$ cat src/rtl/umul_bi_seq_if.sv
// umul_bi_seq_if: start/result handshake and multiplier control bundle for umul_bi_seq
//   iStart, iB    start request and operand B (driven by the requester)
//   iMult         product bit from the multiplier
//   oB            captured operand to the multiplier
//   oLoadB, oClr  multiplier operand-load and RNG-clear strobes
//   oEn           multiplier enable
//   oBusy, oDone  status: busy through LOAD/RUN, one-cycle done pulse
//   oResult       ones count of the last window
//   oSigned       bipolar value scaled by 2^LOGLEN (only with UMUL_BI_SEQ_SIGNED_EN)
interface umul_bi_seq_if #(
  parameter int BITWIDTH = 8,
  parameter int LOGLEN   = 8
);
  logic                 iStart;
  logic [BITWIDTH-1:0]  iB;
  logic                 iMult;
  logic [BITWIDTH-1:0]  oB;
  logic                 oLoadB;
  logic                 oClr;
  logic                 oEn;
  logic                 oBusy;
  logic                 oDone;
  logic [LOGLEN:0]      oResult;
`ifdef UMUL_BI_SEQ_SIGNED_EN
  logic signed [LOGLEN+1:0] oSigned;
  modport slave (input iStart, iB, iMult, output oB, oLoadB, oClr, oEn, oBusy, oDone, oResult, oSigned);
  modport master (output iStart, iB, iMult, input oB, oLoadB, oClr, oEn, oBusy, oDone, oResult, oSigned);
`else
  modport slave (input iStart, iB, iMult, output oB, oLoadB, oClr, oEn, oBusy, oDone, oResult);
  modport master (output iStart, iB, iMult, input oB, oLoadB, oClr, oEn, oBusy, oDone, oResult);
`endif
endinterface

$ cat src/rtl/umul_bi_seq.sv
// umul_bi_seq: sequencer for a bipolar unary multiplier; loads B, runs a 2^LOGLEN window, counts product ones
//   iClk   clock
//   iRstN  asynchronous active-low reset
//   bus    umul_bi_seq_if slave: start/operand in, multiplier strobes out, result/done out
//   Optional macro UMUL_BI_SEQ_SIGNED_EN adds bus.oSigned = 2*count - 2^LOGLEN.
module umul_bi_seq #(
  parameter int BITWIDTH = 8,
  parameter int LOGLEN   = 8
) (
  input  logic          iClk,
  input  logic          iRstN,
  umul_bi_seq_if.slave  bus
);
  typedef enum logic [1:0] {IDLE, LOAD, RUN, DONE} state_t;
  state_t              state_q, state_d;
  logic [BITWIDTH-1:0] b_q, b_d;
  logic [LOGLEN:0]     ones_q, ones_d;
  logic [LOGLEN-1:0]   win_q, win_d;
  logic [LOGLEN:0]     result_q, result_d;
`ifdef UMUL_BI_SEQ_SIGNED_EN
  logic signed [LOGLEN+1:0] signed_q, signed_d;
`endif
  always_ff @(posedge iClk or negedge iRstN) begin
    if (!iRstN) begin
      state_q  <= IDLE;
      b_q      <= '0;
      ones_q   <= '0;
      win_q    <= '0;
      result_q <= '0;
`ifdef UMUL_BI_SEQ_SIGNED_EN
      signed_q <= '0;
`endif
    end else begin
      state_q  <= state_d;
      b_q      <= b_d;
      ones_q   <= ones_d;
      win_q    <= win_d;
      result_q <= result_d;
`ifdef UMUL_BI_SEQ_SIGNED_EN
      signed_q <= signed_d;
`endif
    end
  end
  // The last RUN cycle's product bit is folded in as the result is captured,
  // so the new result is already visible during DONE.
  always_comb begin
    state_d  = state_q;
    b_d      = b_q;
    ones_d   = ones_q;
    win_d    = win_q;
    result_d = result_q;
`ifdef UMUL_BI_SEQ_SIGNED_EN
    signed_d = signed_q;
`endif
    case (state_q)
      IDLE: begin
        state_d = bus.iStart ? LOAD : IDLE;
        b_d     = bus.iStart ? bus.iB : b_q;
      end
      LOAD: begin
        ones_d  = '0;
        win_d   = '0;
        state_d = RUN;
      end
      RUN: begin
        ones_d = ones_q + (LOGLEN+1)'(bus.iMult);
        win_d  = win_q + LOGLEN'(1);
        if (&win_q) begin
          state_d  = DONE;
          result_d = ones_d;
`ifdef UMUL_BI_SEQ_SIGNED_EN
          signed_d = {ones_d, 1'b0} - (LOGLEN+2)'(2**LOGLEN);
`endif
        end
      end
      default: state_d = IDLE;
    endcase
  end
  assign bus.oB      = b_q;
  assign bus.oLoadB  = state_q == LOAD;
  assign bus.oClr    = state_q == LOAD;
  assign bus.oEn     = state_q == LOAD || state_q == RUN;
  assign bus.oBusy   = state_q == LOAD || state_q == RUN;
  assign bus.oDone   = state_q == DONE;
  assign bus.oResult = result_q;
`ifdef UMUL_BI_SEQ_SIGNED_EN
  assign bus.oSigned = signed_q;
`endif
endmodule

$ cat src/flat_wrapper.sv
// flat-port wrapper written by rule: the top's interface ports become plain ports
module umul_bi_seq_flat 
#(
  parameter int BITWIDTH = 8,
  parameter int LOGLEN   = 8
)
  (iClk, iRstN, bus_iStart, bus_iB, bus_iMult, bus_oB, bus_oLoadB, bus_oClr, bus_oEn, bus_oBusy, bus_oDone, bus_oResult);
  umul_bi_seq_if #(.BITWIDTH(BITWIDTH), .LOGLEN(LOGLEN)) bus_i ();
  input  logic iClk;
  input  logic iRstN;
  input wire logic [$bits(bus_i.iStart)-1:0] bus_iStart;
  input wire logic [$bits(bus_i.iB)-1:0] bus_iB;
  input wire logic [$bits(bus_i.iMult)-1:0] bus_iMult;
  output wire logic [$bits(bus_i.oB)-1:0] bus_oB;
  output wire logic [$bits(bus_i.oLoadB)-1:0] bus_oLoadB;
  output wire logic [$bits(bus_i.oClr)-1:0] bus_oClr;
  output wire logic [$bits(bus_i.oEn)-1:0] bus_oEn;
  output wire logic [$bits(bus_i.oBusy)-1:0] bus_oBusy;
  output wire logic [$bits(bus_i.oDone)-1:0] bus_oDone;
  output wire logic [$bits(bus_i.oResult)-1:0] bus_oResult;
  assign bus_i.iStart = bus_iStart;
  assign bus_i.iB = bus_iB;
  assign bus_i.iMult = bus_iMult;
  assign bus_oB = bus_i.oB;
  assign bus_oLoadB = bus_i.oLoadB;
  assign bus_oClr = bus_i.oClr;
  assign bus_oEn = bus_i.oEn;
  assign bus_oBusy = bus_i.oBusy;
  assign bus_oDone = bus_i.oDone;
  assign bus_oResult = bus_i.oResult;
  umul_bi_seq #(.BITWIDTH(BITWIDTH), .LOGLEN(LOGLEN)) u_core (.iClk(iClk), .iRstN(iRstN), .bus(bus_i));
endmodule
$ cat config.mk
export PLATFORM = asap7
export DESIGN_NAME = umul_bi_seq_flat
export DESIGN_NICKNAME = d
export VERILOG_FILES = /design/src/rtl/umul_bi_seq_if.sv /design/src/rtl/umul_bi_seq.sv /design/src/flat_wrapper.sv
export SDC_FILE = /design/constraint.sdc
export NUM_CORES = 1
export LEC_CHECK = 0
export BUFFER_PORTS_ARGS = -buffer_cell BUFx3_ASAP7_75t_R
export CORE_ASPECT_RATIO = 0.75
export CORE_MARGIN = 1
export CORE_UTILIZATION = 44
export CORNER = TC
export CTS_CLUSTER_SIZE = 10
export DETAILED_ROUTE_END_ITERATION = 12
export PLACE_DENSITY = 0.65
export SLEW_MARGIN = 20
export SYNTH_ARGS = -nofsm -noshare
export SYNTH_HDL_FRONTEND = slang
export SYNTH_SLANG_ARGS = --single-unit
$ cat constraint.sdc
# times in ps, capacitances in fF
create_clock -name iClk -period 550 [get_ports iClk]
set_input_delay 82.5 -clock iClk [delete_from_list [all_inputs] [get_ports iClk]]
set_output_delay 82.5 -clock iClk [all_outputs]
set_load 3 [all_outputs]
# After elaboration in Yosys (flattened, before gate mapping)
# Index checks and enable logic that the tools add are counted.
# op_classes
div	0
n_mul	0
mux	5
n_eq_ne	4
n_reduce_logical	6
shifts	0
n_lt_le_gt_ge	0
bitwise_logic	0
add_sub_neg	2
# op_table
operator	count
9-bit one-hot mux with 2 select lines	1
8-bit one-hot mux with 2 select lines	1
9-bit by 1-bit adder with 9-bit output	1
9-bit AND reduction	1
8-bit by 1-bit adder with 8-bit output, second input constant	1
8-bit AND reduction	1
2-bit one-hot mux with 3 select lines	1
2-bit equality test, second input constant	2
2-bit by 1-bit equality test with 1-bit output, second input constant	1
2-bit zero test	1
2-bit 2-to-1 mux	1
2-bit by 1-bit inequality test with 1-bit output, second input constant	1
2-bit AND reduction	1
2-bit nonzero test	1
1-bit logical OR	1
1-bit 2-to-1 mux	1
# word_totals
ramBits	0
romBits	0
out_inout_bits	22
n_memories	0
in_bits	12
ff_bits	36
latchBits	0
wordCells	22

# Longest topological paths before layout
# Gate-level depths: netlist (run 1).
# depth
ltp_word	3
depth_mapped	7
ltp_nobuf	4

# Worst setup path after synthesis (run 1)
# Ideal clock, no wire load.
# synth_path
path_type	register to output
from	register u_core.state_q[0]
to	output bus_oLoadB
n_path_buf	3
arrival_ps	192.3
setup_slack_ps	275.2
stages_incl_launch_ff	7
t_required_ps	467.5
cell_sequence	DFFASRHQNx1 > BUFx3 > INVx1 > BUFx2 > NAND2x1 > INVx1 > BUFx2
# synth_between
elab_chain_len	1
# synth_rtl
item	line_no	text
from (decl)	umul_bi_seq.sv:15	state_t state_q, state_d;
from (signal assigned)	umul_bi_seq.sv:34	state_q <= state_d;
2-bit by 1-bit equality test with 1-bit output	-	
to (decl)	flat_wrapper.sv:15	output wire logic [$bits(bus_i.oLoadB)-1:0] bus_oLoadB;
# Every way passes these cells.

# Worst setup path in the final report (run 1)
# layout_path
from	register u_core.state_q[0]
to	output bus_oLoadB
# layout_between
elab_chain_len	1
# layout_rtl
item	line_no	text
2-bit by 1-bit equality test with 1-bit output	umul_bi_seq.sv:80	assign bus.oLoadB = state_q == LOAD;
# Every way passes these cells.

==> results of run 1 <==
-- layout by cell type, fill, tap and decap left out, types with 7 or more instances in the layout --
cell type / synthesis / layout
NAND2x1: 11 / 11
OR3x1: 11 / 11
AO21x1: 19 / 19
OAI21x1: 7 / 7
TIEHIx1: 1 / 36
DFFASRHQNx1: 36 / 36
INVx1: 37 / 37
BUFx3: 2 / 35
AO32x1: 13 / 13
AND2x2: 15 / 15
OA21x2: 8 / 8
-- cell families (layout without fill, tap and decap cells) --
| logic type | Yosys count | in the layout |
|---|---|---|
| compound gates | 56 | 56 |
| xor+xnor | 7 | 7 |
| buf+inv | 52 | 81 |
| flops | 36 | 36 |
| other cells | 1 | 36 |
| simple gates | 74 | 74 |
-- state kept, by name, summed over array words and instances (netlist names) --
signal and count:
u_core.bus.oResult 9, u_core.ones_q 9, u_core.state_q 2, u_core.bus.oB 8
u_core.win_q 8
-- where the power goes --
| part | leakage, nW | switching [mW] | internal (mW) | total, mW |
|---|---|---|---|---|
| clock network | 0.819 | 0.0250 | 0.0214 | 0.0464 |
| registers | 5.72 | 0.00844 | 0.0585 | 0.0669 |
| logic | 24.5 | 0.0158 | 0.0160 | 0.0318 |
| total | 31.0 | 0.0493 | 0.0958 | 0.145 |
-- how the worst max path moves through the flow --
stage	start	to	slack [ps]	cells after the start
final	u_core.state_q[0]	bus_oLoadB	173	5
after global routing	u_core.state_q[0]	bus_oLoadB	155	5
after CTS	u_core.state_q[0]	bus_oLoadB	177	5
after detailed placement	u_core.state_q[0]	u_core.bus.oResult[4]	193	5
after global placement	u_core.state_q[0]	u_core.bus.oResult[4]	202	5
after floorplan	u_core.state_q[0]	bus_oLoadB	275	6
-- per-layer routing --
metal | share of wire, % | track usage (%) | routed length, um | up-vias
M7 | 0 | 0 | 0 | -
M6 | 0 | 0 | 0 | 0
M5 | 4.5 | 2.42 | 25 | 0
M4 | 8.2 | 2.52 | 45 | 32
M3 | 45 | 11.4 | 249 | 126
M2 | 42 | 15.5 | 229 | 1207
M1 | - | - | - | 854
-- area by class of cell --
cell class,instances,area (um2),share of cell area (%)
timing repair buffer,35,3.06,8.35
multi-input combinational,137,14.4,39.3
tap,52,1.52,4.14
inverter,39,1.74,4.73
sequential,36,13.6,37.2
clock buffer,7,0.714,1.95
tie,36,1.57,4.29
-- worst max-delay path, stage by stage, from the launching register on --
cell and delay (ps):
DFFASRHQNx1 60, BUFx3 42, INVx1 56, NAND2x1 34, INVx1 17, BUFx3 24
==> impl_results.md, run 1 <==
- Status: finished clean
- Number of port buffers: 33
- Fillers: ~350
- Setup Viol. Count Final: 0
- Ys Warns: 1
- Adder-cell share of the synthesized area: 0%
- Setup ws final: approximately 170 ps
- WP data arrival: slightly below 300 ps
- CP Launch Type: flip-flop
- RSZ-0062 raised after global routing: false
- Final Skew: around 4.8 ps
- Simple-gate share of the synthesized area: 22.7%
- First-pass GRT wire length: 931 um
- Netlist cell types: 33
- Final hold violations: 0
- Die area: 109 um2
- Worst-path fanout max: 27
- Share of the synthesized area in the top cell type: a little over two fifths
- Seq cells post-synth: 36
- Synth top cells by count: INVx1, DFFASRHQNx1, AO21x1
- Register area share after synthesis: 43.9%
- Post-DRT Antenna Nets: 0
- HP Class: input pin to asynchronous set/reset pin
- Routability cong.: around 0.53
- Peak supply drop: 1.43 mV
- Count of final max-slew check failures: 0
- Lkg Pwr: 31.0 nW
- FF-to-FF setup slack: 181 ps
- Largest cells by area after synthesis: DFFASRHQNx1, AO21x1, INVx1
- FF-to-FF End: u_core.bus.oResult[4]
- DR vias: 2,219
- Max-Cap Viols: 0
- Num CTS Buffers: 5
- Crit. End Element: output port
- Max-slew headroom: between 30% and 40%
- Slew @ Worst Pin: roughly 200 ps
- Post-route DRC: 0
- Pwr Density: slightly below 4000 nW/um2
- CORE AREA: between 60 and 70 um2
- Synthesized area: 31.1 um2
- CP required: roughly 470 ps
- Total Nets Final: between 300 and 400
- Rows: 26
- Cts repair resizes: 0
- Clk sinks: 36
- Vias/cell: roughly 6.5
- Syn Area/Cell: approximately 0.14 um2
- Drt first pass iters: 4
- Most frequent cell after synthesis: INVx1
- WL/cell: ~1.6 um
- RR Startpoint: u_core.state_q[0]
- Filler-free cell count of the finished design: approximately 340
- Largest family of logic cells by synthesized area: simple AND/OR/NAND/NOR gates
- CTS Root Cell: BUFx2
- Compound-Gate Fraction of Synth Area: roughly 20%
- N_diodes: 0
- Setup TNS: 0 ps
- Final wirelength: 550 um
- Clock-pin slew on the worst setup and hold paths: 33 ps
- Final Critical Period: 377 ps
- Total grt overflow: 0
- Post-CTS Hold Buffers: 0
- Ys flop type: DFFASRHQNx1
- Die W: approximately 12 um
- R2R depth: 5
- Starting DRT DRC Count: 66
- Die height: 9.28 um
- Vias in the first global route: around 2,100
- Layout area overhead: 18.0%
- Share of cells above drive strength 1: 31.7%
- # IOs: 34
- Final period util: around two thirds
- FFs w/ async S/R, synth: 100%
- Dpl hpwl: about 380 um
- Cells after Synth: roughly 230
- H-tree Lvls: 2
- Critical path class: flip-flop to output port
- Starting Density: between 40 and 50%
- XOR/XNOR Fraction of Synth Area: between 3 and 4%
- Synth area leader: DFFASRHQNx1
- Post-CTS Setup Repair Bufs: 0
- Final core utilization: between 50% and 60%
- Fmax: 2650 MHz
- Placed cells: between 300 and 400
- Cell area after layout: between 30 and 40 um2
- TritonCTS clock tree: done
- Overall Global Routing Usage: under 10%
- Final hold slack: 36.7 ps
- Total power: roughly 0.15 mW
- Worst skew pair latency: roughly 53 ps
- Max Buffers Root-to-Sink: 2
- Dpl cell area: 36.0 um2
- Dpl ws: between 150 and 200 ps
- Largest net degree at the start of global routing: 37
(Power assumes the default switching activity.)
==> run 2, diff against run 1 <==
- PLACE_DENSITY: 0.65 -> 0.68
- clock period: 550 -> 340 ps (I/O delays scaled with it)
==> run 2 against run 1 <==
Hold slack worse by 30 ps. Die area unchanged. Clock skew down 0.50 ps. First-iteration DRC count up 20%. Sequential power up 63%. Global-route usage up 0.14 points. Highest routed layer unchanged.
==> impl_results.md, run 2 (synthesized netlist as in run 1, its figures left out) <==
- GRT M3 Usage: 11.6% (was 11.4%)
- Die W: 11.7 um (unchanged)
- Max-Cap Viols: 0 (unchanged)
- Starting DRT DRC Count: 79 (was 66)
- Count of final max-slew check failures: 0 (unchanged)
- M2 GRT Util: 16.4% (was 15.5%)
- Final hold violations: 0 (unchanged)
- Starting Density: 45.8% (unchanged)
- CP Launch Type: flip-flop (unchanged)
- Worst skew pair latency: 52 ps (was 53 ps)
- Layout area overhead: 19.0% (was 18.0%)
- WL/cell: 1.60 um (was 1.61 um)
- Setup TNS: 0 ps (unchanged)
- Final Skew: 4.28 ps (was 4.78 ps)
- First-pass GRT wire length: 939 um (was 931 um)
- Max Buffers Root-to-Sink: 2 (unchanged)
- Dpl ws: 68.8 ps (was 193 ps)
- Cell Chain, Critical Path: BUFx3, XOR2x2, BUFx3 (was BUFx3, INVx1, NAND2x1, INVx1, BUFx3)
- Post-CTS Hold Buffers: 0 (unchanged)
- Lkg Pwr: 31.9 nW (was 31.0 nW)
- Drt first pass iters: 4 (unchanged)
- Clk sinks: 36 (unchanged)
- Post-route DRC: 0 (unchanged)
- Fmax: roughly 3300 MHz
- Most frequent cells in the layout: INVx1, BUFx3, DFFASRHQNx1, TIEHIx1, AO21x1 (was INVx1, DFFASRHQNx1, TIEHIx1)
- Clock-pin slew on the worst setup and hold paths: 32 ps (was 33 ps)
- DR vias: 2,271 (was 2,219)
- H-tree Lvls: 2 (unchanged)
- Die height: 9.28 um (unchanged)
- Final period util: between 80% and 90%
- Vias in the first global route: 2,021 (was 2,117)
- Filler-free cell count of the finished design: 345 (was 342)
- Rows: 26 (unchanged)
- Placed cells: 338 (was 335)
- # IOs: 34 (unchanged)
- Peak supply drop: 2.39 mV (was 1.43 mV)
- RSZ-0062 raised after global routing: false (unchanged)
- Crit path max-delay cell type: DFFASRHQNx1 (unchanged)
- CORE AREA: 67.9 um2 (unchanged)
- TritonCTS clock tree: done (unchanged)
- Share of cells above drive strength 1: 32.4% (was 31.7%)
- Routability cong.: 0.515 (was 0.528)
- Largest net degree at the start of global routing: 37 (unchanged)
- Most common cell on crit path: BUFx3
- Crit path largest cell delay: 76 ps (was 60 ps)
- WP data arrival: 251 ps (was 294 ps)
- N_diodes: 0 (unchanged)
- Post-CTS Setup Repair Bufs: 0 (unchanged)
- Cts repair resizes: 0 (unchanged)
- Setup ws final: 38.1 ps (was 173 ps)
- HP Class: input pin to asynchronous set/reset pin (unchanged)
- Status: finished clean (unchanged)
- Critical path class: flip-flop to output port (unchanged)
- Post-DRT Antenna Nets: 0 (unchanged)
- Final wirelength: 553 um (was 550 um)
- Overall Global Routing Usage: 6.59% (was 6.45%)
- Number of port buffers: 33 (unchanged)
- Pwr Density: 6350 nW/um2 (was 3960 nW/um2)
- Die area: 109 um2 (unchanged)
- M4 Use GR: 2.00% (was 2.52%)
- CP required: 289 ps (was 468 ps)
- Num CTS Buffers: 5 (unchanged)
- Slew @ Worst Pin: 112 ps (was 198 ps)
- Total Nets Final: 305 (was 302)
- GR peak layer: M2 (unchanged)
- Final hold slack: 6.74 ps (was 36.7 ps)
- Dpl hpwl: 399 um (was 383 um)
- Crit. End Element: output port (unchanged)
- Worst-path fanout max: 23 (was 27)
- CTS Root Cell: BUFx2 (unchanged)
- Final Critical Period: about 300 ps
- Setup Viol. Count Final: 0 (unchanged)
- Max-slew headroom: 65.1% (was 38.2%)
- Total grt overflow: 0 (unchanged)
- Vias/cell: 6.58 (was 6.49)
==> run 2: changes by cell type in the layout (fill, tap and decap cells not counted), sizes merged <==
cell,change
BUF,+3
==> run 2: area by class of cell <==
cell class	instances	area [um2]
repair buffers	38	3.38
inverters	39	1.74
clock buffers	7	0.714
multi-input cells	137	14.4
flip-flops and latches	36	13.6
well taps	52	1.52
fillers	366	30.9
tie cells	36	1.57
==> run 2: worst max-delay path, delay by kind of cell, from the launching register on <==
family | cells | cell delay [ps]
flops | 1 | 76
xor+xnor | 1 | 50
buf+inv | 2 | 69
==> run 2: final timing paths <==
check | startpoint | to | slack (ps) | depth (start not counted)
min | iRstN | u_core.bus.oB[2] | 7 | 1
max reg2reg | u_core.win_q[4] | u_core.bus.oResult[6] | 60 | 5
min in group iClk | bus_iB[6] | u_core.bus.oB[6] | 27 | 3
max | u_core.state_q[0] | bus_oBusy | 38 | 3
max in group asynchronous | iRstN | u_core.bus.oResult[3] | 303 | 1
min reg2reg | u_core.bus.oResult[4] | u_core.bus.oResult[4] | 69 | 2
==> run 2: through the flow <==
stage | cell area [um2] | utilization, % | power, mW
floorplan | 32.6 | - | 0.152
global placement | 36.3 | 53.5 | 0.162
detailed placement | 36.3 | 53.5 | 0.162
CTS | 37.0 | 54.5 | 0.236
global route | 37.0 | 54.5 | 0.244
finish | 37.0 | 54.5 | 0.235
==> run 2: layer usage <==
metal / routed length, um / up-vias
M7: 0 / -
M6: 0 / 0
M5: 27 / 0
M4: 47 / 31
M3: 257 / 135
M2: 220 / 1245
M1: - / 860
==> run 2: where the power goes <==
group | total [mW] | internal (mW) | switching, mW
combinational | 0.0513 | 0.0259 | 0.0254
sequential | 0.109 | 0.0946 | 0.0140
clock | 0.0751 | 0.0346 | 0.0405
==> run 3, diff against run 2 <==
- CAP_MARGIN: unset -> 20
- clock period: 340 -> 250 ps (I/O delays scaled with it)
==> run 3 against run 2 <==
The run now ends with setup timing unresolved. Non-clock buffer count grew 34. Critical endpoint unchanged. Via count grew 5.5%. Sequential power grew 31%. Wire length grew 10%. Largest power group unchanged. Cell area grew 9.9%. Hold slack gained 1.7 ps. Setup slack lost 42 ps. Register-to-register slack lost 59 ps. Power grew 39%. Critical path depth is the same.
==> impl_results.md, run 3 (synthesized netlist as in run 1, its figures left out) <==
- Layout area overhead: 30.8% (was 19.0%)
- Most frequent cells in the layout: BUFx3, DFFASRHQNx1, TIEHIx1 (was INVx1, BUFx3, DFFASRHQNx1, TIEHIx1, AO21x1)
- Final core utilization: 59.9% (was 54.5%)
- R2R depth: 4 (was 5)
- Rows: 26 (unchanged)
- Routed wl M3: 285 um (was 257 um)
- Vias in the first global route: 2,155 (was 2,021)
- FF-to-FF End: u_core.ones_q[8] (was u_core.bus.oResult[6])
- Starting DRT DRC Count: 48 (was 79)
- Number of port buffers: 33 (unchanged)
- Commonest non-fill, non-tap cell in the layout: BUFx3
- Post-DRT Antenna Nets: 0 (unchanged)
- Post-route DRC: 0 (unchanged)
- Final hold violations: 0 (unchanged)
- Dpl hpwl: 422 um (was 399 um)
- Setup ws final: -3.94 ps (was 38.1 ps)
- Slew @ Worst Pin: 117 ps (was 112 ps)
- Max Buffers Root-to-Sink: 2 (unchanged)
- Die area: 109 um2 (unchanged)
- Starting Density: 45.8% (unchanged)
- Final wirelength: 609 um (was 553 um)
- WL/cell: 1.60 um (about the same)
- Largest net degree at the start of global routing: 37 (unchanged)
- Worst-path fanout max: 3 (was 23)
- Fmax: roughly 3900 MHz
- M4 Wirelength: 56 um (was 47 um)
- Die height: 9.28 um (unchanged)
- Drt first pass iters: 4 (unchanged)
- Vias/cell: 6.30 (was 6.58)
- RSZ-0062 raised after global routing: true (was false)
- Max-slew headroom: 63.5% (was 65.1%)
- RR Startpoint: u_core.state_q[1] (was u_core.win_q[4])
- Final Skew: 5.52 ps (was 4.28 ps)
- CP required: 213 ps (was 289 ps)
- Count of final max-slew check failures: 0 (unchanged)
- Total Nets Final: 339 (was 305)
- Share of cells above drive strength 1: 41.2% (was 32.4%)
- Critical path class: flip-flop to output port (unchanged)
- Lkg Pwr: 40.5 nW (was 31.9 nW)
- HP Class: input pin to asynchronous set/reset pin (unchanged)
- Total grt overflow: 0 (unchanged)
- Peak supply drop: 3.55 mV (was 2.39 mV)
- Clk sinks: 36 (unchanged)
- Final hold slack: 8.45 ps (was 6.74 ps)
- Crit. End Element: output port (unchanged)
- # IOs: 34 (unchanged)
- Max-Cap Viols: 0 (unchanged)
- N_diodes: 0 (unchanged)
- Final period util: 102%
- FF-to-FF setup slack: 0.6 ps (was 60 ps)
- Worst skew pair latency: 52 ps (about the same)
- CORE AREA: 67.9 um2 (unchanged)
- TritonCTS clock tree: done (unchanged)
- Clock-pin slew on the worst setup and hold paths: 31 ps (was 32 ps)
- Setup Viol. Count Final: 2 (was 0)
- H-tree Lvls: 2 (unchanged)
- DR vias: 2,395 (was 2,271)
- Failing checks: setup timing
- Status: complete, but fails checks (was finished clean)
- Num CTS Buffers: 5 (unchanged)
- CP Launch Type: flip-flop (unchanged)
- Final Critical Period: about 250 ps
- Die W: 11.7 um (unchanged)
- Overall Global Routing Usage: 7.14% (was 6.59%)
- M2 wire length: 240 um (was 220 um)
- First-pass GRT wire length: 997 um (was 939 um)
- CTS Root Cell: BUFx2 (unchanged)
- WP data arrival: 216 ps (was 251 ps)
- Pwr Density: 8020 nW/um2 (was 6350 nW/um2)
- Routability cong.: 0.532 (was 0.515)
-- run 3: routing by layer --
| layer | GRT usage, % | share of wire [%] | vias to the layer above |
|---|---|---|---|
| M1 | - | - | 929 |
| M2 | 17.0 | 39 | 1296 |
| M3 | 13.3 | 47 | 133 |
| M4 | 2.12 | 9.2 | 37 |
| M5 | 2.66 | 4.4 | 0 |
| M6 | 0 | 0 | 0 |
| M7 | 0 | 0 | - |
-- run 3: power by group --
part	total, mW	internal, mW	switching, mW
registers	0.143	0.129	0.0149
clock network	0.0957	0.0415	0.0542
logic	0.0868	0.0444	0.0424
total	0.326	0.214	0.112
-- run 3: per-stage QoR --
step | area, um2 | std cells | power [mW] | setup TNS [ps] | setup slack [ps]
final | 40.6 | 380 | 0.326 | -7.87 | -3.94
after global routing | 40.6 | 380 | 0.337 | -31.2 | -12.3
after CTS | 40.1 | 377 | 0.327 | -10.8 | -5.41
after detailed placement | 37.9 | 356 | 0.233 | 0 | 0.375
after global placement | 37.9 | 356 | 0.233 | 0 | 2.42
after floorplan | 32.6 | 261 | 0.207 | 0 | 0.662
-- run 3: worst max-delay path by stage --
| stage | start | end | slack (ps) |
|---|---|---|---|
| 2_1_floorplan | u_core.ones_q[0] | u_core.ones_q[8] | 0.7 |
| 3_3_place_gp | u_core.win_q[5] | u_core.bus.oResult[7] | 2 |
| 3_5_place_dp | u_core.win_q[5] | u_core.bus.oResult[7] | 0.4 |
| 4_1_cts | u_core.state_q[1] | bus_oBusy | -5 |
| 5_1_grt | u_core.state_q[1] | bus_oEn | -12 |
| 6_report | u_core.state_q[0] | bus_oBusy | -4 |
-- run 3: cell type report --
class	instances	area, um2
inverters	39	1.78
multi-input cells	137	14.5
flip-flops and latches	36	13.6
well taps	52	1.52
clock buffers	8	0.685
tie cells	36	1.57
repair buffers	72	6.91
fillers	376	27.2
-- run 3: critical path, cell delays in order (launching register included) --
cell         delay (ps)
DFFASRHQNx1          77
BUFx6f               28
XOR2x2               37
BUFx3                22
-- run 3: repair_timing --
item | 4_1_cts | 5_1_grt
hold buffers | 1 | 0
endpoints found under the setup margin | 10 | 15
endpoints found under the hold margin | 36 | 0
pin swaps | 1 | 3
gates resized for setup | 6 | 4
cloned | 1 | 0
setup buffers | 12 | 3
